This run uses the ASAP7 PDK with modified .lib files. The gates' delay, capacitance and power values were changed, so the results differ from those of the original ASAP7. The other PDK files (.lef, .gds, wire RC) are unchanged.

===== src/rtl/oled_spi_responder.sv =====
// SSD1306-style SPI display responder: oversamples the OLED bus, assembles bytes,
// tracks display state from command bytes and turns data bytes into frame-buffer writes.
module oled_spi_responder #(
  parameter int SYNC_STAGES = 2,
  parameter int PAGES       = 4,
  parameter int COLUMNS     = 128
) (
  input  logic                                        clock,
  input  logic                                        reset,
  input  logic                                        oled_spi_clk,
  input  logic                                        oled_spi_data,
  input  logic                                        oled_dc_n,
  input  logic                                        oled_reset_n,
  input  logic                                        oled_vdd,
  input  logic                                        oled_vbat,
  output logic                                        fb_we,
  output logic [$clog2(PAGES)+$clog2(COLUMNS)-1:0]    fb_addr,
  output logic [7:0]                                  fb_wdata,
  output logic                                        byte_valid,
  output logic [7:0]                                  byte_data,
  output logic                                        byte_dc,
  output logic                                        display_on,
  output logic [7:0]                                  contrast,
  output logic                                        charge_pump_en,
  output logic                                        seg_remap,
  output logic                                        com_scan_rev,
  output logic                                        powered,
  output logic                                        cmd_error
);

  localparam int PW = $clog2(PAGES);
  localparam int CW = $clog2(COLUMNS);

  typedef enum logic [1:0] {CMD, ARG1, ARG2} state_t;

  typedef struct packed {
    state_t          state;
    logic [7:0]      op;
    logic [PW-1:0]   page;
    logic [PW-1:0]   pageStart;
    logic [PW-1:0]   pageEnd;
    logic [CW-1:0]   col;
    logic [CW-1:0]   colStart;
    logic [CW-1:0]   colEnd;
    logic            horz;
    logic            displayOn;
    logic [7:0]      contrast;
    logic            chargePump;
    logic            segRemap;
    logic            comScanRev;
  } dec_t;

  localparam dec_t DEC_RESET = '{state: CMD, op: 8'h00, page: '0, pageStart: '0,
                                 pageEnd: PW'(PAGES - 1), col: '0, colStart: '0,
                                 colEnd: CW'(COLUMNS - 1), horz: 1'b0, displayOn: 1'b0,
                                 contrast: 8'h7F, chargePump: 1'b0, segRemap: 1'b0,
                                 comScanRev: 1'b0};

  // Synchronizer bit order {vbat, vdd, reset_n, dc, data, sck}; supplies reset to "off"
  // and the display reset to "asserted" so nothing decodes until real inputs arrive.
  localparam logic [5:0] SYNC_RESET = 6'b110000;

  logic [5:0] r_sync [SYNC_STAGES];
  logic       r_sckPrev;
  logic [2:0] r_bitCnt;
  logic [7:0] r_shift;
  dec_t       r_dec;

  logic [5:0] w_syncOut;
  logic       w_sck, w_sda, w_dc, w_rstn, w_vdd, w_vbat, w_sckRise;

  assign w_syncOut = r_sync[SYNC_STAGES-1];
  assign {w_vbat, w_vdd, w_rstn, w_dc, w_sda, w_sck} = w_syncOut;
  assign w_sckRise = w_sck & ~r_sckPrev;

  always_ff @(posedge clock or posedge reset) begin
    if (reset) begin
      for (int i = 0; i < SYNC_STAGES; i++) r_sync[i] <= SYNC_RESET;
    end else begin
      r_sync[0] <= {oled_vbat, oled_vdd, oled_reset_n, oled_dc_n, oled_spi_data, oled_spi_clk};
      for (int i = 1; i < SYNC_STAGES; i++) r_sync[i] <= r_sync[i-1];
    end
  end

  // Byte assembly; a display reset discards any partially shifted byte.
  always_ff @(posedge clock or posedge reset) begin
    if (reset) begin
      r_sckPrev  <= 1'b0;
      r_bitCnt   <= 3'd0;
      r_shift    <= 8'h00;
      byte_valid <= 1'b0;
      byte_data  <= 8'h00;
      byte_dc    <= 1'b0;
      powered    <= 1'b0;
    end else begin
      r_sckPrev  <= w_sck;
      powered    <= ~w_vdd & ~w_vbat;
      byte_valid <= 1'b0;
      if (!w_rstn) begin
        r_bitCnt  <= 3'd0;
        r_shift   <= 8'h00;
        byte_data <= 8'h00;
        byte_dc   <= 1'b0;
      end else if (w_sckRise) begin
        r_shift  <= {r_shift[6:0], w_sda};
        r_bitCnt <= r_bitCnt + 3'd1;
        if (r_bitCnt == 3'd7 && !w_vdd) begin
          byte_valid <= 1'b1;
          byte_data  <= {r_shift[6:0], w_sda};
          byte_dc    <= w_dc;
        end
      end
    end
  end

  always_ff @(posedge clock or posedge reset) begin
    if (reset) begin
      r_dec     <= DEC_RESET;
      fb_we     <= 1'b0;
      fb_addr   <= '0;
      fb_wdata  <= 8'h00;
      cmd_error <= 1'b0;
    end else if (!w_rstn) begin
      r_dec     <= DEC_RESET;
      fb_we     <= 1'b0;
      fb_addr   <= '0;
      fb_wdata  <= 8'h00;
      cmd_error <= 1'b0;
    end else begin
      fb_we     <= 1'b0;
      cmd_error <= 1'b0;
      if (byte_valid && byte_dc) begin
        fb_we    <= 1'b1;
        fb_addr  <= {r_dec.page, r_dec.col};
        fb_wdata <= byte_data;
        // Data arriving while an argument is pending aborts the command but is still written.
        if (r_dec.state != CMD) begin
          cmd_error   <= 1'b1;
          r_dec.state <= CMD;
        end
        if (r_dec.col == r_dec.colEnd) begin
          r_dec.col <= r_dec.colStart;
          if (r_dec.horz)
            r_dec.page <= (r_dec.page == r_dec.pageEnd) ? r_dec.pageStart : r_dec.page + 1'b1;
        end else begin
          r_dec.col <= r_dec.col + 1'b1;
        end
      end else if (byte_valid) begin
        case (r_dec.state)
          CMD: begin
            case (byte_data)
              8'hAE, 8'hAF: r_dec.displayOn  <= byte_data[0];
              8'hA0, 8'hA1: r_dec.segRemap   <= byte_data[0];
              8'hC0:        r_dec.comScanRev <= 1'b0;
              8'hC8:        r_dec.comScanRev <= 1'b1;
              8'h81, 8'h8D, 8'hD9, 8'hDA, 8'h20, 8'h21, 8'h22: begin
                r_dec.op    <= byte_data;
                r_dec.state <= ARG1;
              end
              default: begin
                if (byte_data[7:4] == 4'h0)
                  r_dec.col[3:0] <= byte_data[3:0];
                else if (byte_data[7:3] == 5'b00010)
                  r_dec.col[CW-1:4] <= byte_data[CW-5:0];
                else
                  cmd_error <= 1'b1;
              end
            endcase
          end
          ARG1: begin
            case (r_dec.op)
              8'h81: r_dec.contrast   <= byte_data;
              8'h8D: r_dec.chargePump <= byte_data[2];
              8'h20: r_dec.horz       <= (byte_data[1:0] == 2'b00);
              8'h21: begin
                r_dec.colStart <= byte_data[CW-1:0];
                r_dec.col      <= byte_data[CW-1:0];
              end
              8'h22: begin
                r_dec.pageStart <= byte_data[PW-1:0];
                r_dec.page      <= byte_data[PW-1:0];
              end
              default: ;
            endcase
            r_dec.state <= (r_dec.op == 8'h21 || r_dec.op == 8'h22) ? ARG2 : CMD;
          end
          ARG2: begin
            if (r_dec.op == 8'h21) r_dec.colEnd  <= byte_data[CW-1:0];
            else                   r_dec.pageEnd <= byte_data[PW-1:0];
            r_dec.state <= CMD;
          end
          default: r_dec.state <= CMD;
        endcase
      end
    end
  end

  assign display_on     = r_dec.displayOn;
  assign contrast       = r_dec.contrast;
  assign charge_pump_en = r_dec.chargePump;
  assign seg_remap      = r_dec.segRemap;
  assign com_scan_rev   = r_dec.comScanRev;

endmodule


===== config.mk =====
export PLATFORM = asap7
export DESIGN_NAME = oled_spi_responder
export DESIGN_NICKNAME = d
export VERILOG_FILES = /design/src/rtl/oled_spi_responder.sv
export SDC_FILE = /design/constraint.sdc
export NUM_CORES = 1
export LEC_CHECK = 0
export BUFFER_PORTS_ARGS = -buffer_cell BUFx2_ASAP7_75t_R
export CAP_MARGIN = 15
export CORE_ASPECT_RATIO = 0.9
export CORE_MARGIN = 2
export CORE_UTILIZATION = 60
export CORNER = WC
export DETAILED_ROUTE_END_ITERATION = 16
export GPL_TIMING_DRIVEN = 0
export MAX_ROUTING_LAYER = M5
export PLACE_DENSITY = 0.82
export SYNTH_ARGS = -nofsm -noshare
export SYNTH_HDL_FRONTEND = slang
export SYNTH_SLANG_ARGS = --single-unit
export WC_NLDM_LIB_FILES = /design/modified/asap7sc7p5t_AO_RVT_SS_nldm_211120.lib /design/modified/asap7sc7p5t_INVBUF_RVT_SS_nldm_220122.lib /design/modified/asap7sc7p5t_OA_RVT_SS_nldm_211120.lib /design/modified/asap7sc7p5t_SIMPLE_RVT_SS_nldm_211120.lib /design/modified/asap7sc7p5t_SEQ_RVT_SS_nldm_220123.lib

===== constraint.sdc =====
# times in ps, capacitances in fF
create_clock -name clock -period 1325 [get_ports clock]
set_clock_uncertainty 15 [all_clocks]
set_input_delay 198.75 -clock clock [delete_from_list [all_inputs] [get_ports clock]]
set_output_delay 198.75 -clock clock [all_outputs]
set_load 2 [all_outputs]

===== asap7_excerpts/config.mk =====
# From asap7/config.mk (excerpt)
# The design's config.mk overrides what is set with ?=.
export DONT_USE_CELLS          = *x1p*_ASAP7* *xp*_ASAP7*
export DONT_USE_CELLS          += SDF* ICG*
export PLACE_DENSITY ?= 0.60
export MIN_ROUTING_LAYER       ?= M2
export MIN_CLK_ROUTING_LAYER   ?= M4
export MAX_ROUTING_LAYER       ?= M7

===== asap7_excerpts/tech.lef =====
# From asap7/lef/asap7_tech_1x_201209.lef (excerpt)
LAYER M2
  TYPE ROUTING ;
  DIRECTION HORIZONTAL ;
  WIDTH 0.018 ;
  PITCH 0.045 0.036 ;
END M2
LAYER M3
  TYPE ROUTING ;
  DIRECTION VERTICAL ;
  PITCH 0.036 ;
  WIDTH 0.018 ;
END M3
LAYER M4
  TYPE ROUTING ;
  DIRECTION HORIZONTAL ;
  PITCH 0.048 ;
  WIDTH 0.024 ;
END M4
LAYER M5
  TYPE ROUTING ;
  DIRECTION VERTICAL ;
  PITCH 0.048 ;
  WIDTH 0.024 ;
END M5
LAYER M6
  TYPE ROUTING ;
  DIRECTION HORIZONTAL ;
  PITCH 0.064 ;
  WIDTH 0.032 ;
END M6
LAYER M7
  TYPE ROUTING ;
  DIRECTION VERTICAL ;
  PITCH 0.064 ;
  WIDTH 0.032 ;
  TYPE ROUTING ;
  DIRECTION VERTICAL ;
END M7
# From asap7/lef/asap7sc7p5t_28_R_1x_220121a.lef (excerpt)
SITE asap7sc7p5t
  CLASS CORE ;
  SIZE 0.054 BY 0.270 ;
END asap7sc7p5t

===== asap7_excerpts/setRC.tcl =====
# From asap7/setRC.tcl (excerpt)
# Resistance in kohm and capacitance in fF, per um of wire. Final timing uses extracted values instead.
set_layer_rc -layer M2 -resistance 4.62311E-02 -capacitance 1.84542E-01
set_layer_rc -layer M3 -resistance 3.63251E-02 -capacitance 1.53955E-01
set_layer_rc -layer M4 -resistance 2.03083E-02 -capacitance 1.89434E-01
set_layer_rc -layer M5 -resistance 1.93005E-02 -capacitance 1.71593E-01
set_layer_rc -layer M6 -resistance 1.18619E-02 -capacitance 1.76146E-01
set_layer_rc -layer M7 -resistance 1.25311E-02 -capacitance 1.47030E-01
set_wire_rc -signal -resistance 3.23151E-02 -capacitance 1.73323E-01
set_wire_rc -clock -resistance 5.13971E-02 -capacitance 1.44549E-01

===== asap7_excerpts/modified/cells.lib =====
/* modified .lib (not the original values) */
/* An excerpt, not the whole library; the values are the modified ones that the flow read. It holds,
   for a selection of cell families, the type with the most total area after synthesis of run 1. It
   also covers part of the worst setup path after synthesis of run 1. Delay tables are given for
   some arcs of that path, cut to the rows and columns near its slews and loads. Further tables are
   examples, with their first few index points only. Units and nominal conditions, the same in each
   file, are given once. Everything else is left out. */
/* /design/modified/asap7sc7p5t_AO_RVT_SS_nldm_211120.lib (modified) */
library (asap7sc7p5t_AO_RVT_SS_nldm_211120) {
  delay_model : table_lookup;
  capacitive_load_unit (1,ff);
  leakage_power_unit : "1pW";
  time_unit : "1ps";
  voltage_unit : "1V";
  nom_voltage : 0.63;
  lu_table_template (delay_template_7x7_x1) {
    variable_1 : input_net_transition;
    variable_2 : total_output_net_capacitance;
  }
  cell (AO21x1_ASAP7_75t_R) {
    area : 0.08748;
    leakage_power () {
      value : 861.608;
    }
    pin (Y) {
      direction : output;
      function : "(A1 * A2) + (B)";
      timing () {
        related_pin : "A1";
        timing_sense : positive_unate;
        timing_type : combinational;
        cell_rise (delay_template_7x7_x1) {
          index_1 ("5, 10");
          index_2 ("0.72, 1.44");
          values ( \
            "20.1149, 24.3952", \
            "21.1443, 25.4271" \
          );
        }
      }
    }
    pin (A1) {
      direction : input;
      capacitance : 0.514506;
    }
    pin (A2) {
      direction : input;
      capacitance : 0.528252;
    }
    pin (B) {
      direction : input;
      capacitance : 0.529141;
    }
  }
}
/* /design/modified/asap7sc7p5t_INVBUF_RVT_SS_nldm_220122.lib (modified) */
library (asap7sc7p5t_INVBUF_RVT_SS_nldm_211120) {
  lu_table_template (delay_template_7x7_x1) {
    variable_1 : input_net_transition;
    variable_2 : total_output_net_capacitance;
  }
  cell (BUFx2_ASAP7_75t_R) {
    area : 0.0729;
    leakage_power () {
      value : 1225.84;
    }
    pin (Y) {
      direction : output;
      function : "A";
      timing () {
        related_pin : "A";
        timing_sense : positive_unate;
        timing_type : combinational;
        cell_rise (delay_template_7x7_x1) {
          index_1 ("10, 20");
          index_2 ("5.76, 11.52");
          values ( \
            "37.8919, 55.1545", \
            "41.2527, 58.4476" \
          );
        }
      }
    }
    pin (A) {
      direction : input;
      capacitance : 0.592605;
    }
  }
  cell (INVx1_ASAP7_75t_R) {
    area : 0.04374;
    leakage_power () {
      value : 403.08;
    }
    pin (Y) {
      direction : output;
      function : "!A";
      timing () {
        related_pin : "A";
        timing_sense : negative_unate;
        timing_type : combinational;
        cell_rise (delay_template_7x7_x1) {
          index_1 ("40, 80, 160");
          index_2 ("1.44, 2.88, 5.76");
          values ( \
            "26.2897, 36.1677, 54.2399", \
            "35.2815, 48.9255, 69.1277", \
            "46.9038, 65.9683, 94.2964" \
          );
        }
      }
    }
    pin (A) {
      direction : input;
      capacitance : 0.677156;
    }
  }
}
/* /design/modified/asap7sc7p5t_OA_RVT_SS_nldm_211120.lib (modified) */
library (asap7sc7p5t_OA_RVT_SS_nldm_211120) {
  lu_table_template (delay_template_7x7_x1) {
    variable_1 : input_net_transition;
    variable_2 : total_output_net_capacitance;
  }
  power_lut_template (power_template_7x7_x1) {
    variable_1 : input_transition_time;
    variable_2 : total_output_net_capacitance;
  }
  cell (OA211x2_ASAP7_75t_R) {
    area : 0.11664;
    leakage_power () {
      value : 1055.02;
    }
    pin (Y) {
      direction : output;
      function : "(A1 * B * C) + (A2 * B * C)";
      timing () {
        related_pin : "A2";
        timing_sense : positive_unate;
        timing_type : combinational;
        cell_rise (delay_template_7x7_x1) {
          index_1 ("40, 80");
          index_2 ("1.44, 2.88");
          values ( \
            "43.0408, 48.8525", \
            "52.5037, 58.4405" \
          );
        }
      }
      internal_power () {
        related_pin : "C";
        when : "(!A1 * A2 * B)";
        rise_power (power_template_7x7_x1) {
          index_1 ("5, 10, 20");
          index_2 ("1.44, 2.88, 5.76");
          values ( \
            "0.139878, 0.143544, 0.148755", \
            "0.13922, 0.142897, 0.148157", \
            "0.138062, 0.14203, 0.147217" \
          );
        }
      }
    }
    pin (A1) {
      direction : input;
      capacitance : 0.601849;
    }
    pin (A2) {
      direction : input;
      capacitance : 0.640266;
    }
    pin (B) {
      direction : input;
      capacitance : 0.485373;
    }
    pin (C) {
      direction : input;
      capacitance : 0.498957;
    }
  }
}
/* /design/modified/asap7sc7p5t_SIMPLE_RVT_SS_nldm_211120.lib (modified) */
library (asap7sc7p5t_SIMPLE_RVT_SS_nldm_211120) {
  lu_table_template (delay_template_7x7_x1) {
    variable_1 : input_net_transition;
    variable_2 : total_output_net_capacitance;
  }
  power_lut_template (power_template_7x7_x1) {
    variable_1 : input_transition_time;
    variable_2 : total_output_net_capacitance;
  }
  cell (AND2x2_ASAP7_75t_R) {
    area : 0.08748;
    leakage_power () {
      value : 1761.6;
    }
    pin (Y) {
      direction : output;
      function : "(A * B)";
      timing () {
        related_pin : "B";
        timing_sense : positive_unate;
        timing_type : combinational;
        cell_rise (delay_template_7x7_x1) {
          index_1 ("40, 80, 160");
          index_2 ("1.44, 2.88");
          values ( \
            "39.9376, 45.6939", \
            "49.336, 55.2622", \
            "62.2569, 68.4226" \
          );
        }
      }
    }
    pin (A) {
      direction : input;
      capacitance : 0.434071;
    }
    pin (B) {
      direction : input;
      capacitance : 0.475676;
    }
  }
  cell (NAND2x1_ASAP7_75t_R) {
    area : 0.08748;
    leakage_power () {
      value : 489.552;
    }
    pin (Y) {
      direction : output;
      function : "(!A) + (!B)";
      timing () {
        related_pin : "A";
        timing_sense : negative_unate;
        timing_type : combinational;
        cell_rise (delay_template_7x7_x1) {
          index_1 ("5, 10");
          index_2 ("0.72, 1.44");
          values ( \
            "11.775, 15.5087", \
            "13.0684, 16.8342" \
          );
        }
      }
      internal_power () {
        related_pin : "B";
        rise_power (power_template_7x7_x1) {
          index_1 ("5, 10");
          index_2 ("0.72, 1.44");
          values ( \
            "0.137802, 0.142113", \
            "0.132143, 0.13754" \
          );
        }
      }
    }
    pin (A) {
      direction : input;
      capacitance : 0.961895;
    }
    pin (B) {
      direction : input;
      capacitance : 0.961422;
    }
  }
  cell (NOR2x1_ASAP7_75t_R) {
    area : 0.08748;
    leakage_power () {
      value : 960.296;
    }
    pin (Y) {
      direction : output;
      function : "(!A * !B)";
      timing () {
        related_pin : "A";
        timing_sense : negative_unate;
        timing_type : combinational;
        cell_rise (delay_template_7x7_x1) {
          index_1 ("5, 10");
          index_2 ("0.72, 1.44");
          values ( \
            "19.3831, 25.8468", \
            "21.6518, 28.1633" \
          );
        }
      }
    }
    pin (A) {
      direction : input;
      capacitance : 0.930803;
    }
    pin (B) {
      direction : input;
      capacitance : 0.946097;
    }
  }
  cell (OR3x1_ASAP7_75t_R) {
    area : 0.08748;
    leakage_power () {
      value : 901.305;
    }
    pin (Y) {
      direction : output;
      function : "(A) + (B) + (C)";
      timing () {
        related_pin : "A";
        timing_sense : positive_unate;
        timing_type : combinational;
        cell_rise (delay_template_7x7_x1) {
          index_1 ("5, 10");
          index_2 ("0.72, 1.44");
          values ( \
            "25.2185, 31.6073", \
            "27.5048, 33.9249" \
          );
        }
      }
    }
    pin (A) {
      direction : input;
      capacitance : 0.560163;
    }
    pin (B) {
      direction : input;
      capacitance : 0.521121;
    }
    pin (C) {
      direction : input;
      capacitance : 0.521652;
    }
  }
  cell (TIEHIx1_ASAP7_75t_R) {
    area : 0.04374;
    leakage_power () {
      value : 0.688397;
    }
    pin (H) {
      direction : output;
      function : "1";
    }
  }
  cell (XNOR2x2_ASAP7_75t_R) {
    area : 0.16038;
    leakage_power () {
      value : 2000.78;
    }
    pin (Y) {
      direction : output;
      function : "(A * B) + (!A * !B)";
      timing () {
        related_pin : "A";
        timing_sense : positive_unate;
        timing_type : combinational;
        when : "B";
        cell_rise (delay_template_7x7_x1) {
          index_1 ("5, 10");
          index_2 ("1.44, 2.88, 5.76");
          values ( \
            "36.7375, 43.5174, 55.232", \
            "38.2622, 45.0445, 56.7601" \
          );
        }
      }
    }
    pin (A) {
      direction : input;
      capacitance : 1.0285;
    }
    pin (B) {
      direction : input;
      capacitance : 0.979022;
    }
  }
}
/* /design/modified/asap7sc7p5t_SEQ_RVT_SS_nldm_220123.lib (modified) */
library (asap7sc7p5t_SEQ_RVT_SS_nldm_220123) {
  lu_table_template (delay_template_7x7) {
    variable_1 : input_net_transition;
    variable_2 : total_output_net_capacitance;
  }
  power_lut_template (passive_power_template_7x1) {
    variable_1 : input_transition_time;
  }
  cell (DFFASRHQNx1_ASAP7_75t_R) {
    area : 0.37908;
    leakage_power () {
      value : 2442.68;
    }
    pin (QN) {
      direction : output;
      function : "IQN";
      timing () {
        related_pin : "CLK";
        timing_sense : non_unate;
        timing_type : rising_edge;
        cell_fall (delay_template_7x7) {
          index_1 ("5, 10");
          index_2 ("2.88, 5.76");
          values ( \
            "144.413, 172.977", \
            "146.992, 175.538" \
          );
        }
      }
    }
    pin (CLK) {
      direction : input;
      capacitance : 0.399263;
      internal_power () {
        when : "(!D * !RESETN * !SETN * !QN)";
        rise_power (passive_power_template_7x1) {
          index_1 ("5, 10");
          values ( \
            "0.290807, 0.288654" \
          );
        }
      }
    }
    pin (D) {
      direction : input;
      capacitance : 0.485586;
    }
    pin (RESETN) {
      direction : input;
      capacitance : 0.647703;
    }
    pin (SETN) {
      direction : input;
      capacitance : 0.944297;
    }
    ff (IQN,IQNN) {
      clear : "!SETN";
      clocked_on : "CLK";
      next_state : "!D";
      preset : "!RESETN";
    }
  }
}

Results with the modified .lib:
# The excerpt's cells in the synthesized netlist of run 1
# synth_cell_usage
lib_cell,count,area_um2
DFFASRHQNx1,103,39.045
NAND2x1,57,4.986
OA211x2,41,4.782
AO21x1,52,4.549
INVx1,76,3.324
BUFx2,41,2.989
NOR2x1,28,2.449
OR3x1,24,2.100
XNOR2x2,11,1.764
AND2x2,17,1.487
TIEHIx1,1,0.044
other types (23),105,12.203
all cells,556,79.723

# Slew, load and delay along the worst setup path after synthesis of run 1
# Ideal clock, no wire load.
# synth_launch
kind,register to register
launch_clk_at_ps,0.0
# synth_arcs
lib_cell,arc,edge_in_out,in_slew_ps,output_load_fF,arc_delay_ps,out_arrival_ps
DFFASRHQNx1,CLK -> QN,rise -> fall,0.0,5.03,163.2,163.2
INVx1,A -> Y,fall -> rise,111.5,3.97,64.5,227.7
AND4x1,B -> Y,rise -> rise,80.9,1.87,69.1,296.8
AND5x2,E -> Y,rise -> rise,40.9,5.65,82.6,379.3
AND2x2,B -> Y,rise -> rise,57.1,0.59,40.5,419.9
BUFx2,A -> Y,rise -> rise,14.5,8.33,47.1,467.0
OA211x2,A2 -> Y,rise -> rise,59.1,0.49,43.7,510.6
# synth_path_end
arrival_ps,510.6
required_time_ps,1262.0
path_slack_ps,751.4

Results with the modified .lib:
==> results of run 1 <==
-- Yosys cell counts, types with 6 or more instances --
cell                     instances
AND3x1_ASAP7_75t_R               9
OA211x2_ASAP7_75t_R             41
OR3x1_ASAP7_75t_R               24
AOI21x1_ASAP7_75t_R              9
DFFASRHQNx1_ASAP7_75t_R        103
OAI21x1_ASAP7_75t_R             12
BUFx2_ASAP7_75t_R               41
OR2x2_ASAP7_75t_R                8
AND2x2_ASAP7_75t_R              17
OAI22x1_ASAP7_75t_R              6
AO21x1_ASAP7_75t_R              52
INVx1_ASAP7_75t_R               76
AND4x1_ASAP7_75t_R               8
NAND2x1_ASAP7_75t_R             57
NOR2x1_ASAP7_75t_R              28
XNOR2x2_ASAP7_75t_R             11
OA21x2_ASAP7_75t_R              17
-- power breakdown --
part / switching, W / internal [W] / total [W]
Combinational: 0.00000893 / 0.00000669 / 0.0000161
Sequential: 0.00000223 / 0.0000680 / 0.0000704
Clock: 0.0000223 / 0.0000268 / 0.0000492
-- cells by family after synthesis --
group | Yosys count
DFF | 103
AOI/OAI and AO/OA | 150
other | 1
xor gates and xnor gates | 13
and+or+nand+nor | 167
buffers and inverters | 122
-- layer usage --
layer / up-vias / wire, µm
M1: 2073 / -
M2: 3107 / 558
M3: 485 / 807
M4: 46 / 250
M5: 0 / 37
M6: 0 / 0
M7: - / 0
-- registers in the layout (all words and copies together) (netlist names), 3 cells and up --
signal     count
r_bitCnt       3
fb_addr        9
contrast       8
byte_data      8
fb_wdata       8
w_syncOut      6
r_shift        7
r_sync         6
r_dec         38
-- worst max-delay path: cells and delay by family (launching register included) --
family | cells | cell delay [ps]
AO/OA/AOI/OAI | 1 | 46
buffers and inverters | 2 | 125
AND/OR/NAND/NOR | 3 | 217
flip-flops | 1 | 191
-- worst max-delay path by stage --
stage | startpoint | to | slack, ps | cells after the start
2_1_floorplan | reset | contrast[0] | 438 | 1
3_3_place_gp | reset | r_dec[34] | 250 | 2
3_5_place_dp | r_dec[48] | contrast[7] | 706 | 6
4_1_cts | r_dec[48] | contrast[7] | 697 | 6
5_1_grt | r_dec[48] | contrast[7] | 678 | 6
6_report | r_dec[48] | contrast[7] | 690 | 6
-- final cells by class --
class / count / area, µm²
sequential: 103 / 39.0
tap: 78 / 2.27
clock inverter: 1 / 0.0875
buffer: 44 / 3.25
fill: 647 / 34.4
multi-input combinational: 330 / 33.9
clock buffer: 15 / 1.94
tie: 103 / 4.51
inverter: 78 / 3.47
timing repair buffer: 52 / 4.42
-- metrics by stage --
step	area [µm²]	cells
2_1_floorplan	84.2	658
3_3_place_gp	90.0	785
3_5_place_dp	90.9	788
4_1_cts	92.9	804
5_1_grt	92.9	804
6_report	92.9	804
==> qor.tcl, run 1 <==
set qor(run_status) {finished, final reports clean}
set qor(gr-usage-m4_pct) 3.33
set qor(yosys.cell_types.count) 34
set qor(tritoncts.num_buffers) 9
set qor(worstReg2RegEnd) {contrast[7]}
set qor(worst_hold_path_type) {reg2reg}
set qor(overflow_after_grt) 0
set qor(cpPeakStageDelay_ps) 191
set qor(max_cap_violations) 0
set qor(cp_max_fo) 10
set qor(synth_top_area_share_pct) 49.0
set qor(power_w) 0.000136
set qor(gp_congestion) 0.715
set qor(required_ps) 1364
set qor(start_util_pct) 62.6
set qor(h_tree_depth) 3
set qor(global_route_wire_length_before_repair_um) 2620
set qor(most-common-layout-cells) {103 x DFFASRHQNx1_ASAP7_75t_R, 103 x TIEHIx1_ASAP7_75t_R, 92 x BUFx2_ASAP7_75t_R, 75 x INVx1_ASAP7_75t_R, 57 x NAND2x1_ASAP7_75t_R}
set qor(placement_setup_slack_ps) 706
set qor(busiest_layer) {M2}
set qor(timing.fmax_mhz) 1580
set qor(post_synth_main_area_contributors) {DFFASRHQNx1_ASAP7_75t_R 49%, NAND2x1_ASAP7_75t_R 6.3%, OA211x2_ASAP7_75t_R 6.0%}
set qor(worst_slew_margin_rel_pct) 49.7
set qor(finalSetupViolations) 0
set qor(hold_viol_final) 0
set qor(finalSetupTns_ps) 0
set qor(portBuffers) 49
set qor(crit_chain) {INVx1 > AND4x1 > AND5x2 > AND2x2 > BUFx2 > OA211x2}
set qor(root_buffer) {BUFx4_ASAP7_75t_R}
set qor(synthXorXnorAreaFrac_pct) 2.62
set qor(layout_worst_path_cycle_share_pct) 47.9
set qor(detail_route.iter0.violations) 231
set qor(cp-start-kind) {flip-flop}
set qor(boundaryPins) 50
set qor(worstHoldPathCells) 1
set qor(grt_setup_unrepaired) {false}
set qor(routed_via_density) 7.10
set qor(die_height_um) 14.9
set qor(p_leak_nw) 606
set qor(number_of_global_route_vias_before_repair) 5089
set qor(nNetsFinal) 729
set qor(dr.pass1.iters) 4
set qor(synthesis.area_um2) 79.7
set qor(antenna_violating_nets_post_route) 0
set qor(clk_latency_ps) 92
set qor(synth-adder-area-share_pct) 0
set qor(antennaDiodeCount) 0
set qor(clock_sink_count) 103
set qor(synth_largest_area_cell) {DFFASRHQNx1_ASAP7_75t_R}
set qor(power_density_nw_per_um2) 1460
set qor(r2r_cells) 6
set qor(cts_max_path_buffers) 2
set qor(worst_pin_slew_ps) 161
set qor(yosysWarnings) 1
set qor(synth_ff_type) {DFFASRHQNx1_ASAP7_75t_R}
set qor(post-dp-hpwl_um) 1260
set qor(cts-resized-gates) 0
set qor(drt_wl_total_um) 1650
set qor(path_clk_slew_ps) 39
set qor(global_route.usage.m3_pct) 16.6
set qor(critPathArrivalTime_ps) 674
set qor(postSynthRegisterBits) 103
set qor(post_synth.cell_area_avg_um2) 0.143
set qor(synthToLayoutAreaGrowth_pct) 16.6
set qor(slew_viol_final) 0
set qor(critical-path-slowest-cell) {DFFASRHQNx1_ASAP7_75t_R}
set qor(post-cts-setup-buffer-count) 0
set qor(crit_type) {reg2reg}
set qor(timing.hold.worst.start) {r_sync[11]}
set qor(drive_gt1_share_pct) 29.6
set qor(synth_compound_gate_area_share_pct) 20.6
set qor(routed_wire_length_per_instance_um) 2.06
set qor(layout_setup_ws_ps) 690
set qor(placement_rows) 39
set qor(largest_family_of_logic_cells_by_synthesized_area) {compound AO/OA/AOI/OAI gates}
set qor(post-route-min-period_ps) 635
set qor(route.vias.total) 5711
set qor(reg2reg_from) {r_dec[48]}
set qor(die_area_um2) 241
set qor(synth-simple-area-share_pct) 19.4
set qor(grt_start_max_net_pins) 35
set qor(synth_async_sr_flop_share_pct) 100
set qor(cts_tree) {done}
set qor(netlist_instances) 556
set qor(synth_seq_area_share_pct) 49.0
set qor(core_region_area_um2) 127
set qor(die-width_um) 16.2
set qor(ff2ff_setup_slack_ps) 690
set qor(hold-worst-slack_ps) 71.1
set qor(globalRoutem2Util_pct) 19.1
set qor(remaining_drc_errors) 0
set qor(worstSetupEndpointType) {flip-flop}
set qor(min_to) {w_syncOut[5]}
set qor(total_routing_usage_gr_pct) 10.9
set qor(hold_buffers) 0
set qor(vdd_drop_max_mv) 0.756
set qor(layout.core_utilization_pct) 73.0
Power figures use the tool's default switching activity.
==> run 2: changes to the inputs <==
Clock period 1325 ps to 630 ps, I/O delays scaled along.
Results with the modified .lib:
==> qor.tcl, run 2 (same netlist as run 1, synthesis figures left out) <==
set qor(power_density_nw_per_um2) 2950
set qor(dr.pass1.iters) 4
set qor(run_status) {finished, final reports clean}
set qor(slew_viol_final) 0
set qor(crit_chain) {NAND2x1 > OR2x2 > OR4x1 > BUFx2 > BUFx2 > NOR2x1}
set qor(route.vias.total) 5841
set qor(cpPeakStageDelay_ps) 181
set qor(antenna_violating_nets_post_route) 0
set qor(drt_wl_total_um) 1670
set qor(hold_viol_final) 0
set qor(overflow_after_grt) 0
set qor(cts-resized-gates) 0
set qor(cp-start-kind) {flip-flop}
set qor(global_route_wire_length_before_repair_um) 2640
set qor(grt_setup_unrepaired) {false}
set qor(die-width_um) 16.2
set qor(finalSetupViolations) 0
set qor(die_height_um) 14.9
set qor(boundaryPins) 50
set qor(crit_type) {reg2reg}
set qor(h_tree_depth) 3
set qor(drive_gt1_share_pct) 30.9
set qor(gp_congestion) 0.713
set qor(worst_pin_slew_ps) 160
set qor(layout.core_utilization_pct) 73.5
set qor(worst_slew_margin_rel_pct) 49.9
set qor(largest_register) {r_dec}
set qor(post-dp-hpwl_um) 1250
set qor(cts_tree) {done}
set qor(timing.fmax_mhz) 1640
set qor(fillers) 681
set qor(largestRegisters) {r_dec x38, fb_addr x9}
set qor(core_region_area_um2) 127
set qor(clock_sink_count) 103
set qor(path_buf_inv) 2
set qor(grt_start_max_net_pins) 45
set qor(finalSetupTns_ps) 0
set qor(p_leak_nw) 610
set qor(remaining_drc_errors) 0
set qor(total_routing_usage_gr_pct) 10.9
set qor(clk_latency_ps) 91
set qor(root_buffer) {BUFx4_ASAP7_75t_R}
set qor(cp_max_fo) 10
set qor(tritoncts.num_buffers) 9
set qor(total_area_of_multi_input_combinational_cells_um2) 33.9
set qor(ff_latch_area_um2) 39.0
set qor(critPathMostFrequentCell) {BUFx2_ASAP7_75t_R}
set qor(number_of_global_route_vias_before_repair) 5140
set qor(worst_hold_path_type) {in2async}
set qor(critPathArrivalTime_ps) 642
set qor(nNetsFinal) 744
set qor(path_clk_slew_ps) 38
set qor(start_util_pct) 62.6
set qor(synthToLayoutAreaGrowth_pct) 17.4
set qor(routed_via_density) 7.14
set qor(portBuffers) 49
set qor(worstSetupEndpointType) {flip-flop}
set qor(required_ps) 663
set qor(antennaDiodeCount) 0
set qor(vdd_drop_max_mv) 1.40
set qor(commonest_non_fill_non_tap_cell_in_the_layout) {BUFx2_ASAP7_75t_R}
set qor(flip_flop_count_of_the_largest_register_after_layout) 38
set qor(detail_route.iter0.violations) 153
set qor(most-common-layout-cells) {109 x BUFx2_ASAP7_75t_R, 103 x DFFASRHQNx1_ASAP7_75t_R, 103 x TIEHIx1_ASAP7_75t_R, 75 x INVx1_ASAP7_75t_R, 57 x NAND2x1_ASAP7_75t_R}
set qor(ff2ff_setup_slack_ps) 21
set qor(post-route-min-period_ps) 609
set qor(routed_wire_length_per_instance_um) 2.04
set qor(max_cap_violations) 0
set qor(layout_worst_path_cycle_share_pct) 96.7
set qor(critical-path-slowest-cell) {DFFASRHQNx1_ASAP7_75t_R}
set qor(placement_rows) 39
set qor(cts_max_path_buffers) 2
set qor(cpLargestDelayFamily) {simple AND/OR/NAND/NOR gates}
set qor(die_area_um2) 241
## run 2: worst reg2reg max path: cells and delay by family (launching register included)
family | cells | stage delay, ps
AND/OR/NAND/NOR | 4 | 254
buffers and inverters | 2 | 117
flip-flops | 1 | 181
## run 2: cell type report
type                       instances  area share [%]
sequential                       103            41.7
tap                               78            2.43
buffer                            44            3.47
multi-input combinational        330            36.3
timing repair buffer              67            5.75
clock buffer                      14            1.78
tie                              103            4.81
inverter                          78            3.72
clock inverter                     1          0.0779
## run 2: final timing paths
kind | from | to | depth (start not counted)
min in group clock | oled_spi_clk | r_sync[6] | 3
max | r_sckPrev | byte_valid | 6
min reg2reg | r_sync[10] | w_syncOut[4] | 1
max in group asynchronous | reset | r_dec[34] | 4
min | reset | powered | 3
max reg2reg | r_sckPrev | byte_valid | 6
## run 2: repair_timing
action | 4_1_cts | 5_1_grt
endpoints found under the hold margin | 26 | 0
hold buffers | 13 | 0
setup endpoints to repair | 0 | 8
setup buffers | 0 | 3
## run 2: power by group
part           switching [W]   total, W  internal [W]
registers         0.00000448   0.000148      0.000143
logic              0.0000195  0.0000352     0.0000153
clock network      0.0000457  0.0000937     0.0000479
## run 2: per-layer routing
| metal | up-vias | wire length [µm] | GRT usage, % |
|---|---|---|---|
| M7 | - | 0 | - |
| M6 | 0 | 0 | - |
| M5 | 0 | 29 | 1.32 |
| M4 | 48 | 257 | 3.11 |
| M3 | 514 | 823 | 16.9 |
| M2 | 3177 | 561 | 19.4 |
| M1 | 2102 | - | - |
## run 2: stage by stage
stage	hold WS [ps]	instance area (µm²)	power, W	setup slack (ps)	instances
after global routing	9.26	93.6	0.000283	8.08	818
after global placement	77.4	90.0	0.000183	12.4	785
final	10.3	93.6	0.000277	21.1	818
after detailed placement	77.9	90.7	0.000185	9.50	787
after floorplan	53.3	84.2	0.000179	56.4	658
after CTS	10.8	93.4	0.000276	3.92	815
==> run 3: changes to the inputs <==
Settings changed: PLACE_DENSITY 0.82 to 0.93.
Results with the modified .lib:
==> qor.tcl, run 3 (same netlist as run 1, synthesis figures left out) <==
set qor(run_status) {finished, final reports clean}
set qor(cts_tree) {done}
set qor(number_of_global_route_vias_before_repair) 5414
set qor(worstSetupEndpointType) {flip-flop}
set qor(routed_wire_length_per_instance_um) 2.06
set qor(grt_start_max_net_pins) 42
set qor(slew_viol_final) 0
set qor(path_clk_slew_ps) 38
set qor(overflow_after_grt) 0
set qor(timing.fmax_mhz) 1650
set qor(clk_latency_ps) 93
set qor(gp_congestion) 0.747
set qor(die_area_um2) 241
set qor(detailroute.wirelength.m3_um) 841
set qor(crit_chain) {OR5x1 > OR3x1 > AOI22x1 > AND3x1 > OR3x1}
set qor(start_util_pct) 62.6
set qor(root_buffer) {BUFx4_ASAP7_75t_R}
set qor(hold-worst-slack_ps) 16.2
set qor(core_region_area_um2) 127
set qor(hold_viol_final) 0
set qor(worstHoldPathCells) 3
set qor(critPathArrivalTime_ps) 647
set qor(crit_type) {reg2reg}
set qor(power_density_nw_per_um2) 2820
set qor(most-common-layout-cells) {107 x BUFx2_ASAP7_75t_R, 103 x DFFASRHQNx1_ASAP7_75t_R, 103 x TIEHIx1_ASAP7_75t_R, 75 x INVx1_ASAP7_75t_R, 57 x NAND2x1_ASAP7_75t_R}
set qor(worst_pin_slew_ps) 157
set qor(post-dp-hpwl_um) 1270
set qor(route.vias.total) 5896
set qor(tritoncts.num_buffers) 9
set qor(layout_worst_path_cycle_share_pct) 96.3
set qor(ff2ff_setup_slack_ps) 23
set qor(wl_m2_um) 521
set qor(boundaryPins) 50
set qor(finalSetupTns_ps) 0
set qor(cp-start-kind) {flip-flop}
set qor(clock_sink_count) 103
set qor(m4_length_um) 275
set qor(max_cap_violations) 0
set qor(largest_register) {r_dec}
set qor(finalSetupViolations) 0
set qor(routed_via_density) 7.22
set qor(critical-path-slowest-cell) {DFFASRHQNx1_ASAP7_75t_R}
set qor(die-width_um) 16.2
set qor(remaining_drc_errors) 0
set qor(portBuffers) 49
set qor(flip_flop_count_of_the_largest_register_after_layout) 38
set qor(worst_hold_path_type) {in2reg}
set qor(largestRegisters) {r_dec x38, fb_addr x9}
set qor(post-route-min-period_ps) 607
set qor(h_tree_depth) 3
set qor(antenna_violating_nets_post_route) 0
set qor(dr.pass1.iters) 4
set qor(critPathMostFrequentCell) {OR3x1_ASAP7_75t_R}
set qor(drt_wl_total_um) 1690
set qor(top_layer_in_use) {M5}
set qor(required_ps) 670
set qor(nNetsFinal) 742
set qor(grt_setup_unrepaired) {false}
set qor(antennaDiodeCount) 0
set qor(cp_max_fo) 8
set qor(commonest_non_fill_non_tap_cell_in_the_layout) {BUFx2_ASAP7_75t_R}
set qor(worst_slew_margin_rel_pct) 51.0
set qor(global_route_wire_length_before_repair_um) 2720
set qor(drive_gt1_share_pct) 30.9
set qor(synthToLayoutAreaGrowth_pct) 16.8
set qor(die_height_um) 14.9
set qor(r2r_cells) 5
set qor(total_routing_usage_gr_pct) 11.2
set qor(placement_rows) 39
set qor(p_leak_nw) 603
set qor(cpPeakStageDelay_ps) 172
set qor(detail_route.iter0.violations) 188
set qor(vdd_drop_max_mv) 1.31
set qor(cts_max_path_buffers) 2
==> run 3: changes by cell type in the layout (fill, tap and decap cells not counted), sizes merged <==
cell / change
BUF: -2
INV: +1
==> run 3: timing repair <==
action	CTS	global route
setup endpoints to repair	0	8
hold buffers	13	0
hold endpoints to repair	33	0
gates resized for setup	0	0
setup buffers	0	1
==> run 3: layer usage <==
| layer | GRT usage (%) | vias up |
|---|---|---|
| M5 | 1.90 | 0 |
| M1 | - | 2099 |
| M6 | - | 0 |
| M4 | 3.95 | 81 |
| M2 | 18.6 | 3158 |
| M7 | - | - |
| M3 | 17.4 | 558 |
==> run 3: where the power goes <==
group          switching [W]  internal, W  total (W)
Sequential        0.00000449     0.000143   0.000148
Combinational      0.0000194    0.0000148  0.0000347
Clock              0.0000454    0.0000350  0.0000804
==> run 3: cell type report <==
| class | instances | area (µm²) |
|---|---|---|
| tie | 103 | 4.51 |
| multi-input combinational | 330 | 33.9 |
| timing repair buffer | 65 | 5.18 |
| tap | 78 | 2.27 |
| sequential | 103 | 39.0 |
| buffer | 44 | 3.25 |
| clock buffer | 14 | 1.31 |
| inverter | 78 | 3.48 |
| clock inverter | 2 | 0.146 |
| fill | 598 | 34.2 |
==> run 3: worst max-delay path: cells and delay by family, from the launching register on <==
kind / cells / cell delay [ps]
simple gates: 4 / 311
compound gates: 1 / 71
flops: 1 / 172
==> run 3: path summary, 6_finish.rpt <==
| kind | from | end |
|---|---|---|
| worst max-delay path | r_dec[40] | r_dec[29] |
| worst min-delay path | oled_vbat | r_sync[11] |
| worst max register to register | r_dec[40] | r_dec[29] |
| worst min register to register | r_sync[6] | w_syncOut[0] |
| max in group asynchronous | reset | contrast[5] |
| min in group asynchronous | reset | r_bitCnt[2] |
==> run 3: stage by stage <==
stage / worst slack (ps) / power (W) / instance area, µm² / std cells / util [%]
5_1_grt: 8.30 / 0.000270 / 93.1 / 817 / 73.1
4_1_cts: 1.76 / 0.000262 / 93.1 / 816 / 73.1
3_3_place_gp: 16.9 / 0.000183 / 90.0 / 785 / 70.7
2_1_floorplan: 56.4 / 0.000179 / 84.2 / 658 / -
6_report: 23.4 / 0.000263 / 93.1 / 817 / 73.1
3_5_place_dp: 6.35 / 0.000184 / 90.7 / 787 / 71.2
